--- config.mk ---
export PLATFORM = asap7
export DESIGN_NAME = fc_act_loader
export DESIGN_NICKNAME = d
export VERILOG_FILES = /design/src/rtl/fc_pkg.sv /design/src/rtl/fc_requant.sv /design/src/rtl/fc_act_loader.sv
export SDC_FILE = /design/constraint.sdc
export NUM_CORES = 1
export LEC_CHECK = 0
export ABC_AREA = 1
export ABC_CLOCK_PERIOD_IN_PS = 830
export BUFFER_PORTS_ARGS = -buffer_cell BUFx4_ASAP7_75t_R
export CAP_MARGIN = 5
export CORE_MARGIN = 2
export CORE_UTILIZATION = 40
export CORNER = WC
export CTS_CLUSTER_DIAMETER = 25
export DETAILED_ROUTE_END_ITERATION = 7
export PLACE_DENSITY_LB_ADDON = 0.25
export SYNTH_ARGS = -nofsm -noshare
export SYNTH_HDL_FRONTEND = slang
export SYNTH_SLANG_ARGS = --single-unit
export TNS_END_PERCENT = 20
--- constraint.sdc ---
# times in ps, capacitances in fF
create_clock -name clk -period 830 [get_ports clk]
set_input_delay 83 -clock clk [delete_from_list [all_inputs] [get_ports clk]]
set_output_delay 83 -clock clk [all_outputs]
set_load 1 [all_outputs]
--- src/rtl/fc_pkg.sv ---
// Shared types and constants for the fully-connected activation loader.
// Defaults match the 84-input, 8-bit activation layer.
package fc_pkg;

    typedef enum logic {
        FILL = 1'b0,
        FULL = 1'b1
    } bank_state_t;

    localparam int FC_WIDTH = 8;
    localparam int FC_IN    = 84;
    localparam int FC_SHIFT = 8;
    localparam int FC_IN_W  = FC_WIDTH * 2 + $clog2(FC_IN);
    localparam int FC_CNT_W = $clog2(FC_IN + 1);

    function automatic int act_max(input int w);
        return (1 << (w - 1)) - 1;
    endfunction

    localparam int ACT_MAX = act_max(FC_WIDTH);

endpackage

--- src/rtl/fc_requant.sv ---
// Requantizer: arithmetic right shift, then clamp to the
// non-negative half of the signed WIDTH range.
module fc_requant
    import fc_pkg::*;
#(
    parameter int IN_W  = FC_IN_W,
    parameter int WIDTH = FC_WIDTH,
    parameter int SHIFT = FC_SHIFT
) (
    input  logic [IN_W-1:0]  data,
    output logic [WIDTH-1:0] act
);

    localparam logic signed [IN_W-1:0] LIM = IN_W'(act_max(WIDTH));

    logic signed [IN_W-1:0] s;

    always_comb begin
        s = $signed(data) >>> SHIFT;
        if (s < 0) begin
            act = '0;
        end else if (s > LIM) begin
            act = WIDTH'(LIM);
        end else begin
            act = s[WIDTH-1:0];
        end
    end

endmodule

--- src/rtl/fc_act_loader.sv ---
// Streaming activation loader packing requantized results into x[0:IN-1].
// Define FC_ACT_LOADER_DBUF_EN for two ping-pong fill banks.
module fc_act_loader
    import fc_pkg::*;
#(
    parameter int WIDTH = FC_WIDTH,
    parameter int IN    = FC_IN,
    parameter int IN_W  = FC_IN_W,
    parameter int SHIFT = FC_SHIFT
) (
    input  logic                     clk,
    input  logic                     rst_n,
    input  logic                     in_valid,
    output logic                     in_ready,
    input  logic [IN_W-1:0]          in_data,
    input  logic                     in_last,
    output logic                     out_valid,
    input  logic                     out_ready,
    output logic [WIDTH-1:0]         x [0:IN-1],
    output logic [$clog2(IN+1)-1:0]  count,
    output logic                     frame_err
);

    localparam int CW = $clog2(IN + 1);
`ifdef FC_ACT_LOADER_DBUF_EN
    localparam int   NB = 2;
    localparam logic DB = 1'b1;
`else
    localparam int   NB = 1;
    localparam logic DB = 1'b0;
`endif

    logic [WIDTH-1:0] bank [NB][IN];
    bank_state_t      st [NB];
    logic             wr;
    logic             rd;
    logic [CW-1:0]    idx;
    logic [WIDTH-1:0] elem;
    logic             accept;
    logic             is_end;
    logic             complete;
    logic             rel;
    logic             oth;

    fc_requant #(
        .IN_W  (IN_W),
        .WIDTH (WIDTH),
        .SHIFT (SHIFT)
    ) u_requant (
        .data (in_data),
        .act  (elem)
    );

    // Frames alternate banks in order, so wr/rd act as a 2-entry FIFO.
    assign out_valid = (st[rd] == FULL);
    assign in_ready  = (st[wr] == FILL);
    assign accept    = in_valid && in_ready;
    assign is_end    = (idx == CW'(IN - 1));
    assign complete  = accept && is_end;
    assign rel       = out_valid && out_ready;
    assign oth       = rd ^ DB;
    assign count     = idx;

    always_ff @(posedge clk or negedge rst_n) begin
        if (!rst_n) begin
            wr        <= 1'b0;
            rd        <= 1'b0;
            idx       <= '0;
            frame_err <= 1'b0;
            for (int b = 0; b < NB; b++) begin
                st[b] <= FILL;
                for (int i = 0; i < IN; i++) begin
                    bank[b][i] <= '0;
                end
            end
            for (int i = 0; i < IN; i++) begin
                x[i] <= '0;
            end
        end else begin
            frame_err <= 1'b0;
            if (accept) begin
                bank[wr][idx] <= elem;
                if (is_end) begin
                    idx       <= '0;
                    st[wr]    <= FULL;
                    wr        <= wr ^ DB;
                    frame_err <= !in_last;
                end else if (in_last) begin
                    idx       <= '0;
                    frame_err <= 1'b1;
                end else begin
                    idx <= idx + CW'(1);
                end
            end
            if (rel) begin
                st[rd] <= FILL;
                rd     <= rd ^ DB;
            end
            // The last element bypasses the bank so x is valid with out_valid.
            if (complete && (!out_valid || rel)) begin
                for (int i = 0; i < IN - 1; i++) begin
                    x[i] <= bank[wr][i];
                end
                x[IN-1] <= elem;
            end else if (rel && DB && st[oth] == FULL) begin
                for (int i = 0; i < IN; i++) begin
                    x[i] <= bank[oth][i];
                end
            end
        end
    end

endmodule

==> results of run 1 <==
routing by layer:
metal  vias up  wire length [microns]
M1       18200                      -
M2       29800                   7090
M5           0                    575
M6           0                      0
M3        2873                   9660
M4         522                   2020
M7           -                      0
final timing paths:
check,slack [ps],endpoint,depth (start not counted)
min,29,bank[122]$_DFFE_PN0P_,3
min reg2reg,82,x[533]$_DFFE_PN0P_,1
min in group clk,41,x[6]$_DFFE_PN0P_,3
max in group asynchronous,531,x[21]$_DFFE_PN0P_,4
max reg2reg,158,x[337]$_DFFE_PN0P_,8
max,158,x[337]$_DFFE_PN0P_,8
flip-flops by register name, summed over array words and instances (netlist names):
name,cells
bank,581
frame_err,1
x,588
count,7
st,1
through the flow:
| step | instances | hold WS, ps | utilization, % | worst slack [ps] |
|---|---|---|---|---|
| after floorplan | 6542 | 54.8 | - | 385 |
| after global placement | 7302 | 82.2 | 45.9 | 173 |
| after detailed placement | 7302 | 82.2 | 45.9 | 170 |
| after CTS | 7426 | 11.0 | 47.8 | 156 |
| after global routing | 7426 | 20.7 | 47.8 | 135 |
| final | 7426 | 29.2 | 47.8 | 158 |
power by group through the flow:
stage / clock [mW] / sequential, mW / combinational [mW]
2_1_floorplan: 0 / 1.08 / 0.199
3_3_place_gp: 0 / 1.08 / 0.249
3_5_place_dp: 0 / 1.08 / 0.251
4_1_cts: 1.22 / 1.06 / 0.252
5_1_grt: 1.26 / 1.06 / 0.271
6_report: 1.21 / 1.06 / 0.252
kinds of logic after synthesis:
logic type	after synthesis
buffers and inverters	1614
other	2
and+or+nand+nor	712
DFF	1178
AOI/OAI and AO/OA	1776
final cells by class:
class / instances / area share [%]
Inverter: 1186 / 5.45
Sequential cell: 1178 / 46.8
Multi-Input combinational cell: 2488 / 28.4
Tap cell: 413 / 1.26
Tie cell: 1262 / 5.78
Timing Repair Buffer: 781 / 8.42
Clock inverter: 21 / 0.319
Clock buffer: 97 / 3.58
tightest hold or removal path, delay by kind of cell:
| family | cells | cell delay (ps) |
|---|---|---|
| buf+inv | 3 | 112 |
layout by cell type (no fill, tap or decap), types with 21 or more instances in the layout:
cell type,count
OAI21x1,592
BUFx24,64
AOI21x1,1177
NAND2x1,585
BUFx5,32
AND2x2,72
BUFx2,72
BUFx6f,50
DFFASRHQNx1,1178
AND2x4,22
TIELOx1,84
INVx1,1179
BUFx4,616
TIEHIx1,1178
BUFx3,21
==> qor.yml, run 1 <==
critical_path:
  worstPathRequired_ps: 942
  crit_path_start_kind: "flip-flop"
  cp.arrival_ps: 784
  cp_slowest_stage_delay_ps: 131
  worstPathCellList: "NAND2x2 -> NOR2x2 -> NAND2x1 -> NOR2x2 -> BUFx6f -> BUFx2 -> NAND2x1 -> OAI21x1"
  critPathSlowestCell: "DFFASRHQNx1"
  timing.rr.start: "st$_DFFE_PN0P_"
  worstSetupPathType: "flip-flop to flip-flop"
  cpLargestDelayFamily: "simple AND/OR/NAND/NOR gates"
  crit_start: "st$_DFFE_PN0P_"
  endpoint_kind: "flip-flop"
  crit_buf_inv: 2
  path_max_fanout: 26
sta:
  min_period_ps: 672
  rsz0062_at_grt: "false"
  finalSetupTns_ps: 0
  slew_violations: 0
  hold_viol: 0
  finalClockSkew_ps: 12.0
  slew_headroom_pct: 11.6
  max_freq_mhz: 1490
  finalSetupViolations: 0
  fin_crit_sh_pct: 80.9
  worstMarginPinSlew_ps: 283
cts:
  clockRootBuffer: "BUFx16f"
  path_clk_slew_ps: 22
  clockBufferDepth: 3
  cts_setup_buffers: 0
  cts_tree: "done"
  clock_latency_ps: 132
  cts_sinks: 1178
  cts_hold_buf: 6
  cts-buffers-inserted: 70
  h-tree-depth: 3
run_status:
  outcome: "complete, no violations"
grt:
  grtUsagem3_pct: 19.7
  m2_usage_pct: 22.4
  grt_usage_pct: 9.60
  overflow: 0
  grt_pass1_vias: 45600
  grt_pass1_wl_microns: 28700
  grt_util_m4_pct: 3.11
  grt_max_degree: 83
  globalRoute.busiestLayer: "M2"
synthesis:
  yosysTopAreaCell: "DFFASRHQNx1"
  synth_seq_area_share_pct: 55.4
  synth_ff_type: "DFFASRHQNx1"
  synth.distinct_cells: 28
  syn_area_per_cell_sq_um: 0.153
  yosys.area.top_type_share_pct: 55.4
  synthTopCellsByArea: "DFFASRHQNx1 55%, AOI21x1 17%, OAI21x1 8.6%"
  synth_top_cells_by_count: "1,181 x INVx1, 1,178 x DFFASRHQNx1, 1,177 x AOI21x1"
  ys_warn_count: 1
  synthAdderAreaFrac_pct: 0
  syn_inst: 5282
  netlist_area_sq_um: 806
  yosys.area_share.simple_pct: 7.97
  synth_xor_area_share_pct: 0
  synth_seq_cells: 1178
  synthArstFlopShare_pct: 100
  synth-compound-area-share_pct: 25.7
  synth_comb_area_leader: "compound AO/OA/AOI/OAI gates"
  yosysMostFrequentCell: "INVx1"
worst_hold_path:
  worstHoldPathType: "primary input to async pin"
drt:
  vias: 51400
  wl_per_cell_microns: 2.60
  viasPerCell: 6.92
  drc_errors: 0
  antenna_left: 0
  drt_iter0_drc: 1246
  wl_microns: 19300
  firstDrtPassIters: 4
layout:
  nets: 6995
  design_area_sq_um: 955
  diodes: 0
  layout-drive-gt1-share_pct: 14.3
  syn_to_final_growth_pct: 18.5
  seqCellArea_sq_um: 447
  fillers: 9993
  multiInputGateArea_sq_um: 271
run:
  maxCapViolations: 0
die:
  num_rows: 165
  die-area_sq_um: 2390
  die_w_microns: 48.9
  start_util_pct: 40.3
  die_h_microns: 48.9
  core_area_sq_um: 2000
  ioPinCount: 710
pwr:
  p_seq_share_pct: 42.0
  p_sw_uw: 675
  pwr-share-clk_pct: 48.0
  combPwrFrac_pct: 10.0
  p_leak_nw: 9720
  vdd_ir_drop_max_mv: 1.51
  power.total_mw: 2.52
  swShare_pct: 26.8
  powerDensity_nw_per_um2: 2640
  internal_power_mw: 1.83
place:
  place.gp.congestion: 0.562
  port_buffers: 617
  dp_hpwl_microns: 13700
  post_dp_cell_area_sq_um: 917
Note: power is estimated with default switching activity, not from simulation.
==> run 2, diff against run 1 <==
--- a/config.mk
+++ b/config.mk
@@ -6,7 +6,7 @@
 export NUM_CORES = 1
 export LEC_CHECK = 0
 export ABC_AREA = 1
-export ABC_CLOCK_PERIOD_IN_PS = 830
+export ABC_CLOCK_PERIOD_IN_PS = 686
 export BUFFER_PORTS_ARGS = -buffer_cell BUFx4_ASAP7_75t_R
 export CAP_MARGIN = 5
 export CORE_MARGIN = 2
==> constraint.sdc (replaced) <==
# times in ps, capacitances in fF
create_clock -name clk -period 686 [get_ports clk]
set_input_delay 68.6 -clock clk [delete_from_list [all_inputs] [get_ports clk]]
set_output_delay 68.6 -clock clk [all_outputs]
set_load 1 [all_outputs]
==> run 2 against run 1 <==
Net effect:
- clock power rose by 21%
- combinational power increased by 23%
- non-clock buffer count is 51 higher
- sequential power is 21% higher
- setup slack worse by 43 ps
- global-route usage is 0.13 points higher
==> qor.yml, run 2 (same netlist as run 1, synthesis figures left out) <==
cts:
  cts_tree: "done"
  cts_sinks: 1178  # unchanged
  cts-buffers-inserted: 69  # -1.4%
  clockRootBuffer: "BUFx16f"
  path_clk_slew_ps: 22  # about the same
  clock_latency_ps: 129  # -2 ps
  cts_resized: 0
  cts_setup_buffers: 0  # unchanged
  h-tree-depth: 3  # unchanged
  clockBufferDepth: 3  # unchanged
layout:
  multiInputGateArea_sq_um: 271  # unchanged
  fillers: 9910  # -0.83%
  largest_reg_flops: 588  # unchanged
  largest-register: "x"
  diodes: 0  # unchanged
  finalNonFillerCells: 7479  # +0.71%
  layout-drive-gt1-share_pct: 15.0  # +0.64 points
  layout_commonest_cell: "INVx1"
  seqCellArea_sq_um: 447  # unchanged
  layout_common_cells: "1,179 x INVx1, 1,178 x DFFASRHQNx1, 1,178 x TIEHIx1, 1,177 x AOI21x1, 616 x BUFx4"
  syn_to_final_growth_pct: 19.0
  nets: 7045  # +0.71%
  design_area_sq_um: 959  # +0.41%
worst_hold_path:
  hold_end: "count[5]$_DFFE_PN0P_"
  worstHoldPathType: "primary input to flip-flop"
  hold_path_startpoint: "in_last"
  whs_path_depth: 5
place:
  post_dp_cell_area_sq_um: 921  # +0.46%
  place.gp.congestion: 0.565  # +0.69%
  port_buffers: 617  # unchanged
  placedCellCount: 7351  # +0.67%
  dp_slack_ps: 131  # -39.5 ps
  dp_hpwl_microns: 14300  # +4.1%
drt:
  viasPerCell: 6.89  # -0.44%
  wl_microns: 19600  # +1.3%
  drt_iter0_drc: 1234  # -0.96%
  wl_per_cell_microns: 2.62  # +0.61%
  drc_errors: 0  # unchanged
  antenna_left: 0  # unchanged
  vias: 51500  # +0.27%
  firstDrtPassIters: 4  # unchanged
die:
  num_rows: 165  # unchanged
  core_area_sq_um: 2000  # unchanged
  die-area_sq_um: 2390  # unchanged
  die_w_microns: 48.9  # unchanged
  start_util_pct: 40.3  # unchanged
  ioPinCount: 710  # unchanged
  die_h_microns: 48.9  # unchanged
critical_path:
  timing.rr.start: "count[3]$_DFFE_PN0P_"
  crit_path_start_kind: "flip-flop"
  r2r_slack_ps: 115  # -43 ps
  worstPathRequired_ps: 799  # -143 ps
  cp.arrival_ps: 684  # -100 ps
  worstPathCellList: "INVx3 -> NOR2x1 -> NAND2x2 -> NOR2x2 -> BUFx6f -> BUFx5 -> NAND2x1 -> OAI21x1"
  r2r-end: "x[96]$_DFFE_PN0P_"
  endpoint_kind: "flip-flop"
  cp_slowest_stage_delay_ps: 129  # -2 ps
  path_max_fanout: 52  # +100%
  worstRegToRegCells: 8  # unchanged
  cpLargestDelayFamily: "buffers and inverters"
  worstSetupPathType: "flip-flop to flip-flop"
  critPathSlowestCell: "DFFASRHQNx1"
  crit_buf_inv: 3  # +1
sta:
  worstMarginPinSlew_ps: 276  # -7.02 ps
  min_period_ps: 571  # -101 ps
  slew_violations: 0  # unchanged
  max_freq_mhz: 1750  # +18%
  finalSetupViolations: 0  # unchanged
  worst_slack_ps: 115  # -43.1 ps
  fin_crit_sh_pct: 83.2  # +2.3 points
  rsz0062_at_grt: "false"
  slew_headroom_pct: 13.8  # +2.2 points
  finalClockSkew_ps: 11.8  # -0.156 ps
  finalSetupTns_ps: 0  # unchanged
  hold_viol: 0  # unchanged
  hold_slack_ps: 25.3  # -3.82 ps
pwr:
  powerDensity_nw_per_um2: 3180  # +21%
  vdd_ir_drop_max_mv: 2.05  # +36%
  p_leak_nw: 9840  # +1.2%
grt:
  overflow: 0  # unchanged
  grt_usage_pct: 9.73  # +0.13 points
  grt_max_degree: 82  # -1.2%
  grt_pass1_wl_microns: 29000  # +1.1%
  grt_pass1_vias: 45600  # -0.15%
run_status:
  outcome: "complete, no violations"
run:
  maxCapViolations: 0  # unchanged
-- run 2: power breakdown --
part | internal, mW | total, mW | switching [mW]
clock network | 0.892 | 1.46 | 0.572
registers | 1.26 | 1.28 | 0.0168
logic | 0.0715 | 0.309 | 0.231
-- run 2: final cells by class --
cell class,count,share of cell area [%]
tie cells,1262,5.76
well taps,413,1.26
inverters,1186,5.43
multi-input cells,2488,28.3
flip-flops and latches,1178,46.6
clock inverters,23,0.266
clock buffers,97,3.57
repair buffers,832,8.84
-- run 2: through the flow --
stage / utilization, % / power, mW
CTS: 48.0 / 3.07
global placement: 46.1 / 1.61
detailed placement: 46.1 / 1.61
floorplan: - / 1.54
global route: 48.0 / 3.14
finish: 48.0 / 3.05
-- run 2: how the worst max path moves through the flow --
stage                         startpoint            endpoint  slack [ps]  cells after the start
global placement    count[3]$_DFFE_PN0P_  x[434]$_DFFE_PN0P_         136                      9
CTS                 count[3]$_DFFE_PN0P_  x[434]$_DFFE_PN0P_         121                      9
floorplan                 st$_DFFE_PN0P_   x[10]$_DFFE_PN0P_         241                      9
finish              count[3]$_DFFE_PN0P_   x[96]$_DFFE_PN0P_         115                      8
global route        count[3]$_DFFE_PN0P_   x[99]$_DFFE_PN0P_          93                      8
detailed placement  count[3]$_DFFE_PN0P_  x[434]$_DFFE_PN0P_         131                      9
-- run 2: tightest hold or removal path: cells and delay by family --
kind | cells | cell delay (ps)
buffers and inverters | 2 | 61
AOI/OAI and AO/OA | 1 | 13
and+or+nand+nor | 2 | 32
-- run 2: per-layer routing --
metal | vias to the layer above | wire [microns] | GRT usage, %
M1 | 18300 | - | -
M2 | 29800 | 7220 | 22.9
M3 | 2936 | 9790 | 20.0
M4 | 539 | 1960 | 2.78
M5 | 2 | 624 | 1.88
M6 | 0 | 2 | 0
M7 | - | 0 | 0
-- run 2: timing repair --
item	CTS	global route
setup endpoints to repair	0	0
endpoints found under the hold margin	70	0
hold buffers	8	0
==> run 3, diff against run 2 <==
--- a/config.mk
+++ b/config.mk
@@ -6,7 +6,7 @@
 export NUM_CORES = 1
 export LEC_CHECK = 0
 export ABC_AREA = 1
-export ABC_CLOCK_PERIOD_IN_PS = 686
+export ABC_CLOCK_PERIOD_IN_PS = 490
 export BUFFER_PORTS_ARGS = -buffer_cell BUFx4_ASAP7_75t_R
 export CAP_MARGIN = 5
 export CORE_MARGIN = 2
==> constraint.sdc (replaced) <==
# times in ps, capacitances in fF
create_clock -name clk -period 490 [get_ports clk]
set_input_delay 49 -clock clk [delete_from_list [all_inputs] [get_ports clk]]
set_output_delay 49 -clock clk [all_outputs]
set_load 1 [all_outputs]
==> run 3 against run 2 <==
Net effect:
- the flow now finishes with violations (negative setup slack)
- flip-flop and latch count unchanged
- non-clock buffer count up 105
- sequential share of layout area down 0.53 points
- combinational power up 44%
- critical path depth unchanged
- count of clock-buffer cells in the layout up 9
- utilization up 0.56 points
- cell count up 1.4%
- critical path type unchanged
- critical endpoint is now x[162]$_DFFE_PN0P_
==> qor.yml, run 3 (same netlist as run 1, synthesis figures left out) <==
critical_path:
  worstPathRequired_ps: 605  # -194 ps
  r2r_slack_ps: -0.3  # -115 ps
  endpoint_kind: "flip-flop"
  crit_path_start_kind: "flip-flop"
  path_max_fanout: 47  # -9.6%
  worstSetupPathType: "flip-flop to flip-flop"
  cp.arrival_ps: 605  # -79 ps
drt:
  drt_iter0_drc: 1261  # +2.2%
  drc_errors: 0  # unchanged
  antenna_left: 0  # unchanged
  wl_microns: 19900  # +1.5%
  wl_per_cell_microns: 2.62  # about the same
  firstDrtPassIters: 4  # unchanged
  vias: 52400  # +1.7%
  viasPerCell: 6.91  # +0.29%
run:
  maxCapViolations: 0  # unchanged
cts:
  cts_setup_buffers: 0  # unchanged
  clock_latency_ps: 132  # +3 ps
  cts_tree: "done"
  clockRootBuffer: "BUFx16f"
  path_clk_slew_ps: 21  # about the same
  h-tree-depth: 3  # unchanged
  cts_sinks: 1178  # unchanged
  cts-buffers-inserted: 70  # +1.4%
  clockBufferDepth: 3  # unchanged
grt:
  grt_pass1_wl_microns: 29300  # +1.1%
  overflow: 0  # unchanged
  grt_max_degree: 85  # +3.7%
  grt_usage_pct: 9.83  # +0.10 points
  grt_pass1_vias: 46300  # +1.6%
sta:
  hold_slack_ps: 18.9  # -6.38 ps
  worst_slack_ps: -0.275  # -115 ps
  slew_violations: 0  # unchanged
  hold_viol: 0  # unchanged
  finalSetupViolations: 1  # +1
  slew_headroom_pct: 23.9  # +10 points
  rsz0062_at_grt: "true"
  finalClockSkew_ps: 13.8  # +1.93 ps
  max_freq_mhz: 2040  # +16%
  worstMarginPinSlew_ps: 244  # -32.3 ps
  min_period_ps: 490  # -80.6 ps
  fin_crit_sh_pct: 100  # +17 points
  finalSetupTns_ps: -0.275  # -0.275 ps
die:
  die-area_sq_um: 2390  # unchanged
  die_h_microns: 48.9  # unchanged
  core_area_sq_um: 2000  # unchanged
  num_rows: 165  # unchanged
  die_w_microns: 48.9  # unchanged
  ioPinCount: 710  # unchanged
  start_util_pct: 40.3  # unchanged
layout:
  finalNonFillerCells: 7587  # +1.4%
  largest_reg_flops: 588  # unchanged
  layout-drive-gt1-share_pct: 16.3  # +1.3 points
  diodes: 0  # unchanged
  syn_to_final_growth_pct: 20.4
  layout_commonest_cell: "INVx1"
  layout_common_cells: "1,179 x INVx1, 1,178 x DFFASRHQNx1, 1,178 x TIEHIx1, 1,177 x AOI21x1, 616 x BUFx4"
  nets: 7151  # +1.5%
  final_util_pct: 48.6  # +0.56 points
  design_area_sq_um: 970  # +1.2%
  largest-register: "x"
place:
  port_buffers: 617  # unchanged
  post_dp_cell_area_sq_um: 931  # +1.0%
  placedCellCount: 7456  # +1.4%
  dp_hpwl_microns: 14700  # +3.2%
  dp_slack_ps: -2.91  # -133 ps
  place.gp.congestion: 0.577  # +2.0%
pwr:
  powerDensity_nw_per_um2: 4460  # +40%
  p_leak_nw: 10200  # +3.5%
  power.total_mw: 4.33  # +42%
  vdd_ir_drop_max_mv: 2.61  # +27%
run_status:
  outcome: "complete, but fails checks"
  violations: "negative setup slack"
worst_hold_path:
  worstHoldPathType: "primary input to flip-flop"
## run 3: changes by cell type in the layout (fill, tap and decap cells not counted), moves of 2 or more
cell / change
INVx6: +2
BUFx10: +2
AND3x2: +2
BUFx6f: +24
INVx3: -4
INVx5: -3
AND3x1: -3
BUFx2: +70
BUFx3: +9
BUFx8: +9
## run 3: cell type report
| cell class | instances | area [sq um] |
|---|---|---|
| fill | 9964 | 1030 |
| sequential | 1178 | 447 |
| multi-input combinational | 2488 | 271 |
| timing repair buffer | 937 | 94.5 |
| tie | 1262 | 55.2 |
| inverter | 1186 | 52.1 |
| clock buffer | 106 | 35.8 |
| tap | 413 | 12.0 |
| clock inverter | 17 | 2.07 |
## run 3: worst paths after layout
kind / start / endpoint / depth (start not counted)
worst max-delay path: st$_DFFE_PN0P_ / x[162]$_DFFE_PN0P_ / 8
worst min-delay path: out_ready / st$_DFFE_PN0P_ / 5
worst max register to register: st$_DFFE_PN0P_ / x[162]$_DFFE_PN0P_ / 8
worst min register to register: x[491]$_DFFE_PN0P_ / x[491]$_DFFE_PN0P_ / 1
max in group asynchronous: rst_n / x[373]$_DFFE_PN0P_ / 5
min in group asynchronous: rst_n / x[144]$_DFFE_PN0P_ / 4
## run 3: routing by layer
layer	vias up	GRT usage, %	routed length, microns
M1	18500	-	-
M2	30300	23.3	7360
M3	3026	20.0	9850
M4	568	2.78	1950
M5	2	2.10	714
M6	0	0	0
M7	-	0	0
## run 3: what timing repair did
item,CTS,global route
pin swaps,0,1
endpoints found under the hold margin,81,0
resized for setup,1,12
hold buffers,8,0
endpoints found under the setup margin,37,139
## run 3: worst max-delay path: stages, from the launching register on
cell and delay [ps]:
DFFASRHQNx1 104, NAND2x2 37, NOR2x2 29, NAND2x1 34
NOR2x2 35, BUFx6f 45, BUFx6f 64, NAND2x1 50
OAI21x1 24
## run 3: report_power, final
| group | total (mW) | leakage (nW) | internal [mW] | switching, mW |
|---|---|---|---|---|
| clock | 2.10 | 817 | 1.29 | 0.802 |
| combinational | 0.446 | 6430 | 0.106 | 0.333 |
| sequential | 1.79 | 2930 | 1.76 | 0.0226 |
| total | 4.33 | 10200 | 3.16 | 1.16 |
